==> src/rtl/inv_seq_ctrl_if.sv <==
// Handshake and status bundle shared by the ALU, the GF(2^M) inversion datapath
// and the inversion sequencer.
interface inv_seq_ctrl_if #(
  parameter int unsigned CW = 5
) ();
  logic          start;
  logic          abort;
  logic          zero_in;
  logic          mul_done;
  logic          reg_en;
  logic          reg_init;
  logic          sq_sel;
  logic          mul_start;
  logic          busy;
  logic          done;
  logic          err_zero;
  logic [CW-1:0] iter;

  // Requester side: ALU command plus multiplier completion.
  modport master (
    output start, abort, zero_in, mul_done,
    input  reg_en, reg_init, sq_sel, mul_start, busy, done, err_zero, iter
  );

  // Sequencer side.
  modport slave (
    input  start, abort, zero_in, mul_done,
    output reg_en, reg_init, sq_sel, mul_start, busy, done, err_zero, iter
  );
endinterface

==> src/rtl/inv_seq_ctrl.sv <==
// Square-and-multiply sequencer for GF(2^M) inversion: a^-1 = a^(2^M-2) built as
// load a, (M-2) x (r^2 * a), then a final r^2.
module inv_seq_ctrl #(
  parameter int unsigned M  = 16,
  parameter int unsigned CW = 5
) (
  input logic           clk,
  input logic           rst,
  inv_seq_ctrl_if.slave bus
);

  localparam logic [CW-1:0] LAST_ITER = CW'(M - 2);

  typedef enum logic [2:0] {
    IDLE  = 3'd0,
    LOAD  = 3'd1,
    ISSUE = 3'd2,
    WAIT  = 3'd3,
    SQ    = 3'd4,
    DONE  = 3'd5
  } state_e;

  state_e        state_q, state_d;
  logic [CW-1:0] iter_q, iter_d;
  logic          zero_q, zero_d;
  logic          cap_c;

  logic reg_en_q,    reg_en_d;
  logic reg_init_q,  reg_init_d;
  logic sq_sel_q,    sq_sel_d;
  logic mul_start_q, mul_start_d;
  logic busy_q,      busy_d;
  logic done_q,      done_d;
  logic err_zero_q,  err_zero_d;

  // Next state, iteration counter and next-state output decode.
  always_comb begin
    state_d     = state_q;
    iter_d      = iter_q;
    zero_d      = zero_q;
    cap_c       = 1'b0;
    reg_en_d    = 1'b0;
    reg_init_d  = 1'b0;
    sq_sel_d    = 1'b0;
    mul_start_d = 1'b0;
    busy_d      = 1'b0;
    done_d      = 1'b0;
    err_zero_d  = 1'b0;

    if (bus.abort) begin
      state_d = IDLE;
    end else begin
      case (state_q)
        IDLE: begin
          if (bus.start) begin
            if (bus.zero_in) begin
              state_d = DONE;
              zero_d  = 1'b1;
            end else begin
              state_d = LOAD;
              zero_d  = 1'b0;
              iter_d  = '0;
            end
          end
        end
        LOAD:  state_d = ISSUE;
        ISSUE: state_d = WAIT;
        WAIT: begin
          if (bus.mul_done) begin
            cap_c   = 1'b1;
            iter_d  = iter_q + CW'(1);
            state_d = (iter_d == LAST_ITER) ? SQ : ISSUE;
          end
        end
        SQ:      state_d = DONE;
        DONE:    state_d = IDLE;
        default: state_d = IDLE;
      endcase
    end

    // Moore outputs, decoded from the upcoming state so they leave flops.
    case (state_d)
      LOAD: begin
        reg_en_d   = 1'b1;
        reg_init_d = 1'b1;
        busy_d     = 1'b1;
      end
      ISSUE: begin
        mul_start_d = 1'b1;
        busy_d      = 1'b1;
      end
      WAIT: busy_d = 1'b1;
      SQ: begin
        sq_sel_d = 1'b1;
        reg_en_d = 1'b1;
        busy_d   = 1'b1;
      end
      DONE: begin
        done_d     = 1'b1;
        err_zero_d = zero_d;
        busy_d     = 1'b1;
      end
      default: ;
    endcase
  end

  // State and output registers.
  always_ff @(posedge clk or negedge rst) begin
    if (!rst) begin
      state_q     <= IDLE;
      iter_q      <= '0;
      zero_q      <= 1'b0;
      reg_en_q    <= 1'b0;
      reg_init_q  <= 1'b0;
      sq_sel_q    <= 1'b0;
      mul_start_q <= 1'b0;
      busy_q      <= 1'b0;
      done_q      <= 1'b0;
      err_zero_q  <= 1'b0;
    end else begin
      state_q     <= state_d;
      iter_q      <= iter_d;
      zero_q      <= zero_d;
      reg_en_q    <= reg_en_d;
      reg_init_q  <= reg_init_d;
      sq_sel_q    <= sq_sel_d;
      mul_start_q <= mul_start_d;
      busy_q      <= busy_d;
      done_q      <= done_d;
      err_zero_q  <= err_zero_d;
    end
  end

  // Capture of the multiplier product happens in the mul_done cycle itself;
  // abort suppresses any register write in the cycle it is raised.
  assign bus.reg_en    = (reg_en_q | cap_c) & ~bus.abort;
  assign bus.reg_init  = reg_init_q;
  assign bus.sq_sel    = sq_sel_q;
  assign bus.mul_start = mul_start_q;
  assign bus.busy      = busy_q;
  assign bus.done      = done_q;
  assign bus.err_zero  = err_zero_q;
  assign bus.iter      = iter_q;

  a_no_en_with_start: assert property (@(posedge clk) disable iff (!rst)
    !(bus.reg_en && bus.mul_start));
  a_done_then_idle: assert property (@(posedge clk) disable iff (!rst)
    bus.done |=> !bus.busy);
  a_iter_bound: assert property (@(posedge clk) disable iff (!rst)
    bus.iter <= LAST_ITER);

endmodule

==> src/flat_wrapper.sv <==
// flat-port wrapper written by rule: the top's interface ports become plain ports
module inv_seq_ctrl_flat 
#(
  parameter int unsigned M  = 16,
  parameter int unsigned CW = 5
)
  (clk, rst, bus_start, bus_abort, bus_zero_in, bus_mul_done, bus_reg_en, bus_reg_init, bus_sq_sel, bus_mul_start, bus_busy, bus_done, bus_err_zero, bus_iter);
  inv_seq_ctrl_if #(.CW(CW)) bus_i ();
  input logic clk;
  input logic rst;
  input wire logic [$bits(bus_i.start)-1:0] bus_start;
  input wire logic [$bits(bus_i.abort)-1:0] bus_abort;
  input wire logic [$bits(bus_i.zero_in)-1:0] bus_zero_in;
  input wire logic [$bits(bus_i.mul_done)-1:0] bus_mul_done;
  output wire logic [$bits(bus_i.reg_en)-1:0] bus_reg_en;
  output wire logic [$bits(bus_i.reg_init)-1:0] bus_reg_init;
  output wire logic [$bits(bus_i.sq_sel)-1:0] bus_sq_sel;
  output wire logic [$bits(bus_i.mul_start)-1:0] bus_mul_start;
  output wire logic [$bits(bus_i.busy)-1:0] bus_busy;
  output wire logic [$bits(bus_i.done)-1:0] bus_done;
  output wire logic [$bits(bus_i.err_zero)-1:0] bus_err_zero;
  output wire logic [$bits(bus_i.iter)-1:0] bus_iter;
  assign bus_i.start = bus_start;
  assign bus_i.abort = bus_abort;
  assign bus_i.zero_in = bus_zero_in;
  assign bus_i.mul_done = bus_mul_done;
  assign bus_reg_en = bus_i.reg_en;
  assign bus_reg_init = bus_i.reg_init;
  assign bus_sq_sel = bus_i.sq_sel;
  assign bus_mul_start = bus_i.mul_start;
  assign bus_busy = bus_i.busy;
  assign bus_done = bus_i.done;
  assign bus_err_zero = bus_i.err_zero;
  assign bus_iter = bus_i.iter;
  inv_seq_ctrl #(.M(M), .CW(CW)) u_core (.clk(clk), .rst(rst), .bus(bus_i));
endmodule
==> config.mk <==
export PLATFORM = asap7
export DESIGN_NAME = inv_seq_ctrl_flat
export DESIGN_NICKNAME = d
export VERILOG_FILES = /design/src/rtl/inv_seq_ctrl_if.sv /design/src/rtl/inv_seq_ctrl.sv /design/src/flat_wrapper.sv
export SDC_FILE = /design/constraint.sdc
export NUM_CORES = 1
export LEC_CHECK = 0
export BUFFER_PORTS_ARGS = -buffer_cell BUFx2_ASAP7_75t_R
export CORE_MARGIN = 1.5
export CORE_UTILIZATION = 27
export CORNER = BC
export DETAILED_ROUTE_END_ITERATION = 8
export PLACE_DENSITY_LB_ADDON = 0.2
export SLEW_MARGIN = 20
export SYNTH_ARGS = -nofsm -noshare
export SYNTH_HDL_FRONTEND = slang
export SYNTH_SLANG_ARGS = --single-unit
==> constraint.sdc <==
# times in ps, capacitances in fF
create_clock -name clk -period 345 [get_ports clk]
set_clock_uncertainty 10 [all_clocks]
set_input_delay 69 -clock clk [delete_from_list [all_inputs] [get_ports clk]]
set_output_delay 69 -clock clk [all_outputs]
set_load 10 [all_outputs]
== Yosys cells after proc, flatten, opt, wreduce, memory -nomap -nowiden ==
Index checks and enable logic that the tools add are counted.

* Output and inout port bits: 12
* Input port bits: 6
* Flip-flop bits (word level): 16
* Logic and storage cells: 56

* Add/sub/neg operators: 1
* Muxes and demuxes: 24
* Equality and inequality tests: 13
* Bitwise gates (word level): 3
* Reduce and logical (&&, ||, !) cells: 5

{| class="wikitable"
|+ Operators with widths
! cell !! number
|-
| two-way mux 3 bit || 5
|-
| two-way mux 5 bit || 3
|-
| case mux 3 bit (5 select lines) || 1
|-
| two-way mux 1 bit || 14
|-
| equality test 3 x 2 -> 1 bit (second input constant) || 4
|-
| case mux 5 bit (2 select lines) || 1
|-
| equality test 3 bit (second input constant) || 3
|-
| equality test 3 x 1 -> 1 bit (second input constant) || 2
|-
| != test 2 bit (second input constant) || 3
|-
| adder 5 x 1 -> 5 bit (second input constant) || 1
|-
| equality test 5 x 4 -> 1 bit (second input constant) || 1
|-
| AND reduction 5 bit || 1
|-
| OR reduction 5 bit || 1
|-
| logical NOT 3 bit || 1
|-
| nonzero test 2 bit || 1
|-
| OR reduction 2 bit || 1
|-
| AND 1 bit || 1
|-
| inverter 1 bit || 1
|-
| OR 1 bit || 1
|}

== Longest topological paths before layout ==
Gate-level depths: netlist (run 1).

* Word-level depth: 9
* Depth in mapped cells: 6
* Depth with buffers taken out: 5

== Worst setup path after synthesis (run 1) ==
OpenSTA, ideal clock, no wires.

* Path type: in2out
* Start point: input bus_mul_done
* End point: output bus_reg_en
* Cell stages on the path: 3
* Arrival: 124.7 ps
* Setup slack: 141.3 ps
* Buffers on the path: 0
* Cell sequence: NAND2x1 -> OA21x2 -> NOR2x1

* Longest elaborated chain between the ends: 5

{| class="wikitable"
|+ RTL lines
! item !! line !! text
|-
| from (decl) || flat_wrapper.sv:14 || <nowiki>input wire logic [$bits(bus_i.mul_done)-1:0] bus_mul_done;</nowiki>
|-
| two-way mux 1 bit || inv_seq_ctrl.sv:69 || <nowiki>if (bus.mul_done) begin</nowiki>
|-
| two-way mux 1 bit || inv_seq_ctrl.sv:53 || <nowiki>case (state_q)</nowiki>
|-
| two-way mux 1 bit || inv_seq_ctrl.sv:50 || <nowiki>if (bus.abort) begin</nowiki>
|-
| OR 1 bit || inv_seq_ctrl.sv:136 || <nowiki>assign bus.reg_en = (reg_en_q | cap_c) & ~bus.abort;</nowiki>
|-
| AND 1 bit || inv_seq_ctrl.sv:136 ||
|-
| to (decl) || flat_wrapper.sv:15 || <nowiki>output wire logic [$bits(bus_i.reg_en)-1:0] bus_reg_en;</nowiki>
|}

No other way between the ends.

== Worst setup path in the final report (run 1) ==
* Start point: register u_core.state_q[1]
* End point: output bus_reg_en

* Longest elaborated chain between the ends: 5

{| class="wikitable"
|+ RTL lines
! item !! line !! text
|-
| from (decl) || inv_seq_ctrl.sv:23 || <nowiki>state_e state_q, state_d;</nowiki>
|-
| from (signal assigned) || inv_seq_ctrl.sv:121 || <nowiki>state_q <= state_d;</nowiki>
|-
| equality test 3 x 2 -> 1 bit || inv_seq_ctrl.sv:53 ||
|-
| two-way mux 1 bit || inv_seq_ctrl.sv:53 ||
|-
| two-way mux 1 bit || inv_seq_ctrl.sv:50 ||
|-
| OR 1 bit || inv_seq_ctrl.sv:136 ||
|-
| AND 1 bit || inv_seq_ctrl.sv:136 ||
|}

No other way between the ends.

==> impl_metrics.csv, run 1 <==
group,metric,value,unit
power_and_ir_drop,sequentialPowerShare,37.4,%
global_routing,grt_max_degree,17,
place,numPortBuffers,17,
logic_synthesis,yosys_warnings,1,
global_routing,grt_usage,2.961,%
finish,nets,121,
drt,vias_per_cell,4.713,
setup_path,critPathLaunch,"u_core.state_q[1]",
sta,setup_viol,0,
power_and_ir_drop,p_int,118.2,uW
die,die_area,92.10,sq um
clock_network,clkSlewWorstSetupHoldPaths,20,ps
global_routing,grt_pass1_vias,699,
drt,drc,0,
setup_path,worstRegToRegCells,5,
power_and_ir_drop,p_clk_share,23.2,%
sta,rsz0062_at_grt,"no",
place,dp.final_hpwl,163.7,microns
clock_network,tritoncts,"built",
logic_synthesis,synthCells,81,
sta,maxSlewViolCount,0,
min_path,hold_class,"input port to asynchronous set/reset pin",
drt,route.vias.total,754,
clock_network,clockBufferDepth,2,
logic_synthesis,netlist.area_leader.share,51.61,%
finish,postLayoutCoreUtil,37.01,%
finish,drive_above_1_share,35.96,%
sta,timing.hold.ws,29.24,ps
drt,wire_per_inst,1.319,microns
clock_network,post-cts-setup-buffers,0,
sta,fin_tns_setup,0,ps
place,pre_cts_slack,114.9,ps
power_and_ir_drop,switchingPower,85.63,uW
logic_synthesis,synth_common_cells,"INVx1, DFFASRHQNx1, OR2x2",
die,die_w,9.597,microns
power_and_ir_drop,power_frac_comb,39.4,%
drt,wl,211,microns
logic_synthesis,synth_top_flop_cell,"DFFASRHQNx1",
setup_path,end_kind,"output pin",
sta,worstMarginPinSlew,51.30,ps
clock_network,ctsHoldBuffers,0,
die,coreArea,40.58,sq um
drt,wl_m3,91,microns
clock_network,cts_sinks,16,
logic_synthesis,ys_async_sr_fraction,100.0,%
sta,relSlewSlack,83.97,%
sta,setup_slack,88.98,ps
power_and_ir_drop,power.leakage,6.724,nW
power_and_ir_drop,power_density,13570,nW/um^2
setup_path,critPathRequiredTime,266,ps
global_routing,gr-total-overflow,0,
die,core.rowCount,23,
run,drv_cap,0,
drt,route.m4.wl,21,microns
drt,wl_m2,90,microns
sta,finalHoldViolations,0,
global_routing,grt_pass1_wl,329,microns
logic_synthesis,synth-seq-area-share,51.61,%
drt,drtAntennaViolNets,0,
clock_network,cts_resized,0,
drt,first_pass_iters,3,
die,die_h,9.597,microns
sta,fin_crit,256.0,ps
logic_synthesis,synth.area.top_cells,"DFFASRHQNx1, INVx1, OR2x2",
logic_synthesis,syn-cell-area,11.75,sq um
finish,area_delta_synth_final,27.80,%
setup_path,path_class,"flop to output pin",
drt,drt_iter0_markers,17,
setup_path,r2r-start,"u_core.state_q[1]",
power_and_ir_drop,swShare,42.02,%
place,place.gp.congestion,0.4883,
setup_path,arrival,177,ps
power_and_ir_drop,peakVddDrop,2.446,mV
logic_synthesis,synth-seq-cells,16,
die,ios,18,
clock_network,htree_num_levels,1,
logic_synthesis,synth_area_per_cell,0.1451,sq um
setup_path,crit_path_max_fanout,7,
clock_network,cts_root_buf,"BUFx2",
logic_synthesis,yosysUniqueCellTypes,27,
setup_path,r2r_end,"u_core.bus.iter[1]",
die,start_util,28.96,%
setup_path,rrSetupSlack,141,ps
setup_path,start_kind,"flop",
sta,max_freq,3906,MHz
setup_path,endpoint,"bus_reg_en",
logic_synthesis,yosysMostFrequentCell,"INVx1",
logic_synthesis,synth_largest_area_cell,"DFFASRHQNx1",
finish,antennaDiodeCount,0,
run_status,status,"complete, no violations",
sta,timing.final.crit_share,74.21,%
clock_network,cts_buffers,3,
clock_network,clock_latency,33,ps
-- final cells by class --
class                           count  area [sq um]
Fill cell                         219         25.56
Sequential cell                    16         6.065
Multi-Input combinational cell     42         4.432
Tap cell                           46         1.341
Timing Repair Buffer               17         1.239
Inverter                           19        0.8456
Tie cell                           16        0.6998
Clock buffer                        4        0.3937
-- state kept, by name, indices dropped and copies added (netlist names) --
register	flops
u_core.bus.sq_sel	1
u_core.state_q	3
u_core.reg_en_q	1
u_core.bus.done	1
u_core.bus.iter	5
u_core.bus.mul_start	1
u_core.bus.busy	1
u_core.bus.err_zero	1
u_core.bus.reg_init	1
u_core.zero_q	1
-- per-layer routing --
layer  GRT usage (%)  vias up  part of all wire [%]
M5            0.9390        0                   3.8
M6                 0        0                     0
M2             6.615      413                    43
M1                 -      303                     -
M4             2.356        6                    10
M3             4.826       32                    43
M7                 0        -                     0
-- cells by family (layout without fill, tap and decap cells) --
family / Yosys count / in the layout / share of synthesized area [%]
DFF: 16 / 16 / 51.61
other: 1 / 16 / 0.3722
and+or+nand+nor: 30 / 30 / 25.93
buffers and inverters: 22 / 40 / 10.30
xor gates and xnor gates: 2 / 2 / 2.854
AOI/OAI and AO/OA: 10 / 10 / 8.933
-- critical path, cell delays in order, from the launching register on --
cell and delay [ps]:
DFFASRHQNx1 62, OR2x2 29, OA21x2 18, NOR2x1 6, BUFx2 26
-- power by group through the flow --
stage / Clock (mW) / Sequential [mW] / Combinational, mW
3_3_place_gp: 0 / 0.0780 / 0.0808
3_5_place_dp: 0 / 0.0777 / 0.0809
5_1_grt: 0.0493 / 0.0769 / 0.0835
2_1_floorplan: 0 / 0.0752 / 0.0693
4_1_cts: 0.0480 / 0.0761 / 0.0812
6_report: 0.0473 / 0.0761 / 0.0804
-- per-stage QoR --
step,area [sq um],cells,power [mW]
after CTS,15.02,160,0.2053
after detailed placement,14.62,156,0.1586
after floorplan,12.41,96,0.1445
after global placement,14.62,156,0.1588
final,15.02,160,0.2038
after global routing,15.02,160,0.2097
-- worst min path at each step --
stage	endpoint	cells past startpoint
6_report	u_core.bus.done	1
5_1_grt	u_core.bus.err_zero	1
4_1_cts	u_core.bus.err_zero	1
3_5_place_dp	u_core.bus.iter[0]	1
3_3_place_gp	u_core.zero_q	2
2_1_floorplan	u_core.bus.iter[0]	1
-- layout by cell type (no fill, tap or decap), types with 3 or more instances in the layout --
master,n
AND3x2,3
AND4x1,3
AO21x1,3
BUFx2,20
DFFASRHQNx1,16
INVx1,18
NAND2x1,3
OA21x2,3
OR2x2,5
OR3x1,3
TIEHIx1,16
(Power assumes the default switching activity.)
==> run 2, diff against run 1 <==
==> constraint.sdc (replaced) <==
# times in ps, capacitances in fF
create_clock -name clk -period 246 [get_ports clk]
set_clock_uncertainty 10 [all_clocks]
set_input_delay 49.2 -clock clk [delete_from_list [all_inputs] [get_ports clk]]
set_output_delay 49.2 -clock clk [all_outputs]
set_load 10 [all_outputs]
==> run 2 against run 1 <==
Effect of this change: die area stayed put; hold slack worse by 19 ps; sequential share of layout area stayed put; global-route usage rose by 0.15 points; core utilization unchanged; sequential power grew 41%; clock power rose by 40%; register-to-register slack worse by 96 ps; critical path type unchanged; largest cell class unchanged.
==> impl_metrics.csv, run 2 (synthesis gave the netlist of run 1 again) <==
group,metric,value,unit
sta,max_freq,4244,MHz
die,coreArea,40.58,sq um
setup_path,crit_path_max_fanout,7,
place,dpl_cell_area,14.62,sq um
drt,vias_per_cell,4.656,
finish,top_regs,"u_core.bus.iter (5), u_core.state_q (3)",
power_and_ir_drop,power_density,19020,nW/um^2
setup_path,path_delay_family,"flip-flops",
min_path,hold_class,"input port to asynchronous set/reset pin",
setup_path,critPathRequiredTime,187,ps
drt,drc,0,
finish,antennaDiodeCount,0,
drt,wire_per_inst,1.325,microns
sta,relSlewSlack,83.95,%
clock_network,post-cts-setup-buffers,0,
finish,largest_register_ffs,5,
sta,rsz0062_at_grt,"no",
place,pre_cts_slack,47.48,ps
drt,wl_m2,90,microns
clock_network,tritoncts,"built",
global_routing,grt_pass1_vias,728,
finish,area_delta_synth_final,27.80,%
setup_path,arrival,176,ps
setup_path,path_class,"flop to output pin",
clock_network,htree_num_levels,1,
drt,drt_iter0_markers,6,
clock_network,cts_buffers,3,
die,die_w,9.597,microns
place,numPortBuffers,17,
clock_network,clock_latency,32,ps
setup_path,r2r_end,"u_core.bus.iter[1]",
die,core.rowCount,23,
clock_network,cts_resized,0,
setup_path,rrSetupSlack,45,ps
finish,design_area,15.02,sq um
setup_path,path_buf_inv,1,
global_routing,gr-total-overflow,0,
clock_network,cts_sinks,16,
finish,regMostFlops,"u_core.bus.iter",
drt,route.vias.total,745,
finish,layout_commonest_cell,"BUFx2",
setup_path,crit_chain,"OR2x2 -> OA21x2 -> NOR2x1 -> BUFx2",
drt,route.m4.wl,19,microns
die,ios,18,
setup_path,start_kind,"flop",
power_and_ir_drop,peakVddDrop,3.556,mV
finish,layout_common_cells,"BUFx2, INVx1, DFFASRHQNx1, TIEHIx1, OR2x2",
die,start_util,28.96,%
sta,worstMarginPinSlew,51.35,ps
finish,drive_above_1_share,35.96,%
sta,timing.final.crit_share,95.78,%
finish,postLayoutCoreUtil,37.01,%
sta,setup_slack,10.39,ps
drt,drtAntennaViolNets,0,
place,dp.final_hpwl,170.4,microns
run,drv_cap,0,
clock_network,clockBufferDepth,2,
run_status,status,"complete, no violations",
sta,fin_tns_setup,0,ps
setup_path,cp.depth,4,
sta,setup_viol,0,
global_routing,grt_pass1_wl,344,microns
die,die_area,92.10,sq um
finish,nets,121,
clock_network,cts_root_buf,"BUFx2",
setup_path,max_stage_delay,62,ps
place,place.gp.congestion,0.4813,
clock_network,clkSlewWorstSetupHoldPaths,20,ps
setup_path,r2r-start,"u_core.state_q[1]",
drt,wl,212,microns
clock_network,ctsHoldBuffers,0,
setup_path,worstRegToRegCells,5,
die,die_h,9.597,microns
drt,first_pass_iters,2,
global_routing,grt_usage,3.110,%
sta,maxSlewViolCount,0,
drt,wl_m3,93,microns
setup_path,cp_slowest_cell,"DFFASRHQNx1",
sta,finalHoldViolations,0,
setup_path,critPathLaunch,"u_core.state_q[1]",
setup_path,end_kind,"output pin",
sta,fin_crit,235.6,ps
power_and_ir_drop,power.leakage,6.724,nW
setup_path,endpoint,"bus_reg_en",
global_routing,grt_max_degree,17,
run 2: cell counts in the layout (fill, tap and decap cells not counted):
Identical to the previous run, type by type.
run 2: power breakdown:
part / internal [mW] / switching (mW)
Sequential: 0.0895 / 0.0172
Combinational: 0.0415 / 0.0714
Clock: 0.0347 / 0.0314
Total: 0.166 / 0.120
run 2: metal layers:
metal	GRT usage, %	up-vias	part of all wire [%]
M3	5.382	29	44
M5	1.127	0	3.3
M4	2.220	9	9.0
M1	-	303	-
M7	0	-	0
M2	6.686	404	42
M6	0	0	0
run 2: through the flow:
stage | cells | power (mW) | hold slack (ps)
after floorplan | 96 | 0.2027 | 22.30
after global placement | 156 | 0.2232 | 38.28
after detailed placement | 156 | 0.2231 | 37.97
after CTS | 160 | 0.2887 | 9.723
after global routing | 160 | 0.2956 | 8.646
final | 160 | 0.2857 | 10.10
run 2: how the worst min path moves through the flow:
stage / depth (start not counted) / endpoint
after global routing: 1 / u_core.bus.err_zero
after CTS: 1 / u_core.bus.err_zero
final: 1 / u_core.bus.err_zero
after detailed placement: 2 / u_core.zero_q
after floorplan: 0 / u_core.bus.busy
after global placement: 2 / u_core.zero_q
run 2: cell type report:
type	instances	area, sq um
tie	16	0.6998
fill	219	25.56
clock buffer	4	0.3937
inverter	19	0.8456
sequential	16	6.065
tap	46	1.341
multi-input combinational	42	4.432
timing repair buffer	17	1.239
==> run 3, diff against run 2 <==
--- a/config.mk
+++ b/config.mk
@@ -7,7 +7,7 @@
 export LEC_CHECK = 0
 export BUFFER_PORTS_ARGS = -buffer_cell BUFx2_ASAP7_75t_R
 export CORE_MARGIN = 1.5
-export CORE_UTILIZATION = 27
+export CORE_UTILIZATION = 54
 export CORNER = BC
 export DETAILED_ROUTE_END_ITERATION = 8
 export PLACE_DENSITY_LB_ADDON = 0.2
==> run 3 against run 2 <==
Effect of this change: first-iteration DRC count rose to 4.8 times the previous value; maximum frequency increased by 1.0%; via count up 6.0%; cell count decreased by 8.8%; count of clock-buffer cells in the layout is the same; non-clock buffer count unchanged; worst setup slack improved by 2.4 ps; combinational power is essentially flat; die area shrank 36%; register-to-register slack about the same; flip-flop and latch count did not move; clock power fell by 0.9%.
==> impl_metrics.csv, run 3 (synthesis gave the netlist of run 1 again) <==
group,metric,value,unit
setup_path,path_delay_family,"flip-flops",
clock_network,cts_root_buf,"BUFx2",
finish,largest_register_ffs,5,
run,drv_cap,0,
place,place.gp.congestion,0.4998,
clock_network,clockBufferDepth,2,
finish,instances_no_fill,146,
sta,finalHoldViolations,0,
place,numPortBuffers,17,
die,die_h,7.664,microns
power_and_ir_drop,power.leakage,6.724,nW
sta,max_freq,4289,MHz
power_and_ir_drop,power_frac_comb,39.7,%
setup_path,max_stage_delay,62,ps
drt,vias_per_cell,5.411,
finish,layout_common_cells,"BUFx2, INVx1, DFFASRHQNx1, TIEHIx1, OR2x2",
power_and_ir_drop,peakVddDrop,5.567,mV
clock_network,clkSlewWorstSetupHoldPaths,21,ps
setup_path,critPathRequiredTime,187,ps
finish,top_regs,"u_core.bus.iter (5), u_core.state_q (3)",
finish,multi_input_area,4.432,sq um
clock_network,cts_resized,0,
clock_network,clock_latency,32,ps
setup_path,cp_slowest_cell,"DFFASRHQNx1",
sta,relSlewSlack,84.23,%
finish,layout_commonest_cell,"BUFx2",
drt,wire_per_inst,1.322,microns
sta,setup_viol,0,
sta,maxSlewViolCount,0,
die,core.rowCount,16,
place,dp.final_hpwl,164,microns
sta,fin_crit,233.2,ps
clock_network,tritoncts,"built",
power_and_ir_drop,power_density,19550,nW/um^2
die,die_w,7.664,microns
clock_network,post-cts-setup-buffers,0,
setup_path,crit_chain,"OR2x2 -> OA21x2 -> NOR2x1 -> BUFx2",
finish,postLayoutCoreUtil,72.82,%
sta,rsz0062_at_grt,"no",
sta,fin_tns_setup,0,ps
setup_path,start_kind,"flop",
finish,antennaDiodeCount,0,
power_and_ir_drop,p_clk_share,22.9,%
drt,route.vias.total,790,
finish,nets,121,
sta,worstMarginPinSlew,50.47,ps
die,ios,18,
setup_path,path_buf_inv,1,
global_routing,grt_pass1_vias,778,
global_routing,grt_pass1_wl,327,microns
power_and_ir_drop,swShare,41.99,%
drt,drtAntennaViolNets,0,
clock_network,ctsHoldBuffers,0,
global_routing,grt_max_degree,17,
setup_path,path_class,"flop to output pin",
finish,fillers,102,
die,coreArea,20.06,sq um
clock_network,cts_buffers,3,
global_routing,grt_usage,4.313,%
drt,first_pass_iters,2,
finish,drive_above_1_share,35.96,%
clock_network,htree_num_levels,1,
global_routing,gr-total-overflow,0,
place,placed_cells,142,
drt,drc,0,
drt,wl,193,microns
sta,timing.final.crit_share,94.79,%
finish,regMostFlops,"u_core.bus.iter",
setup_path,arrival,174,ps
power_and_ir_drop,sequentialPowerShare,37.4,%
setup_path,end_kind,"output pin",
run_status,status,"complete, no violations",
finish,regArea,6.065,sq um
min_path,hold_class,"input port to asynchronous set/reset pin",
setup_path,rrSetupSlack,44,ps
power_and_ir_drop,switchingPower,119.9,uW
die,die_area,58.74,sq um
setup_path,crit_path_max_fanout,7,
power_and_ir_drop,p_int,165.7,uW
drt,drt_iter0_markers,29,
die,start_util,58.57,%
finish,area_delta_synth_final,24.32,%
clock_network,cts_sinks,16,
## run 3: cell counts in the layout (fill, tap and decap cells not counted)
Identical to the previous run, type by type.
## run 3: area by class of cell
class                      instances  area share, %
tap                               32          6.387
sequential                        16          41.52
timing repair buffer              17          8.483
tie                               16          4.790
inverter                          19          5.788
multi-input combinational         42          30.34
clock buffer                       4          2.695
## run 3: power groups by stage
stage / sequential, mW / clock [mW] / combinational [mW]
3_3_place_gp: 0.108 / 0 / 0.113
3_5_place_dp: 0.109 / 0 / 0.114
2_1_floorplan: 0.105 / 0 / 0.0972
5_1_grt: 0.108 / 0.0696 / 0.117
4_1_cts: 0.106 / 0.0659 / 0.114
6_report: 0.107 / 0.0655 / 0.113
## run 3: path summary, 6_finish.rpt
path	startpoint	endpoint	depth (start not counted)
worst max-delay path	u_core.state_q[1]	bus_reg_en	4
worst min-delay path	rst	u_core.reg_en_q	1
worst max register to register	u_core.state_q[1]	u_core.bus.iter[1]	5
worst min register to register	u_core.bus.iter[0]	u_core.bus.iter[0]	1
max in group asynchronous	rst	u_core.bus.iter[4]	1
min in group clk	bus_abort	u_core.state_q[0]	2
## run 3: per-layer routing
layer	wire [microns]	GRT usage, %	up-vias
M7	0	0	-
M6	0	0	0
M5	14	2.296	0
M4	22	1.341	14
M3	90	8.911	58
M2	66	8.476	414
M1	-	-	304
## run 3: through the flow
stage / area, sq um / total power, mW / hold slack, ps / setup WS, ps
4_1_cts: 14.61 / 0.2863 / 10.41 / 12.56
2_1_floorplan: 12.41 / 0.2027 / 22.30 / 60.24
5_1_grt: 14.61 / 0.2940 / 9.057 / 7.057
3_5_place_dp: 14.22 / 0.2224 / 37.74 / 47.27
3_3_place_gp: 14.22 / 0.2217 / 37.62 / 49.07
6_report: 14.61 / 0.2857 / 9.424 / 12.82
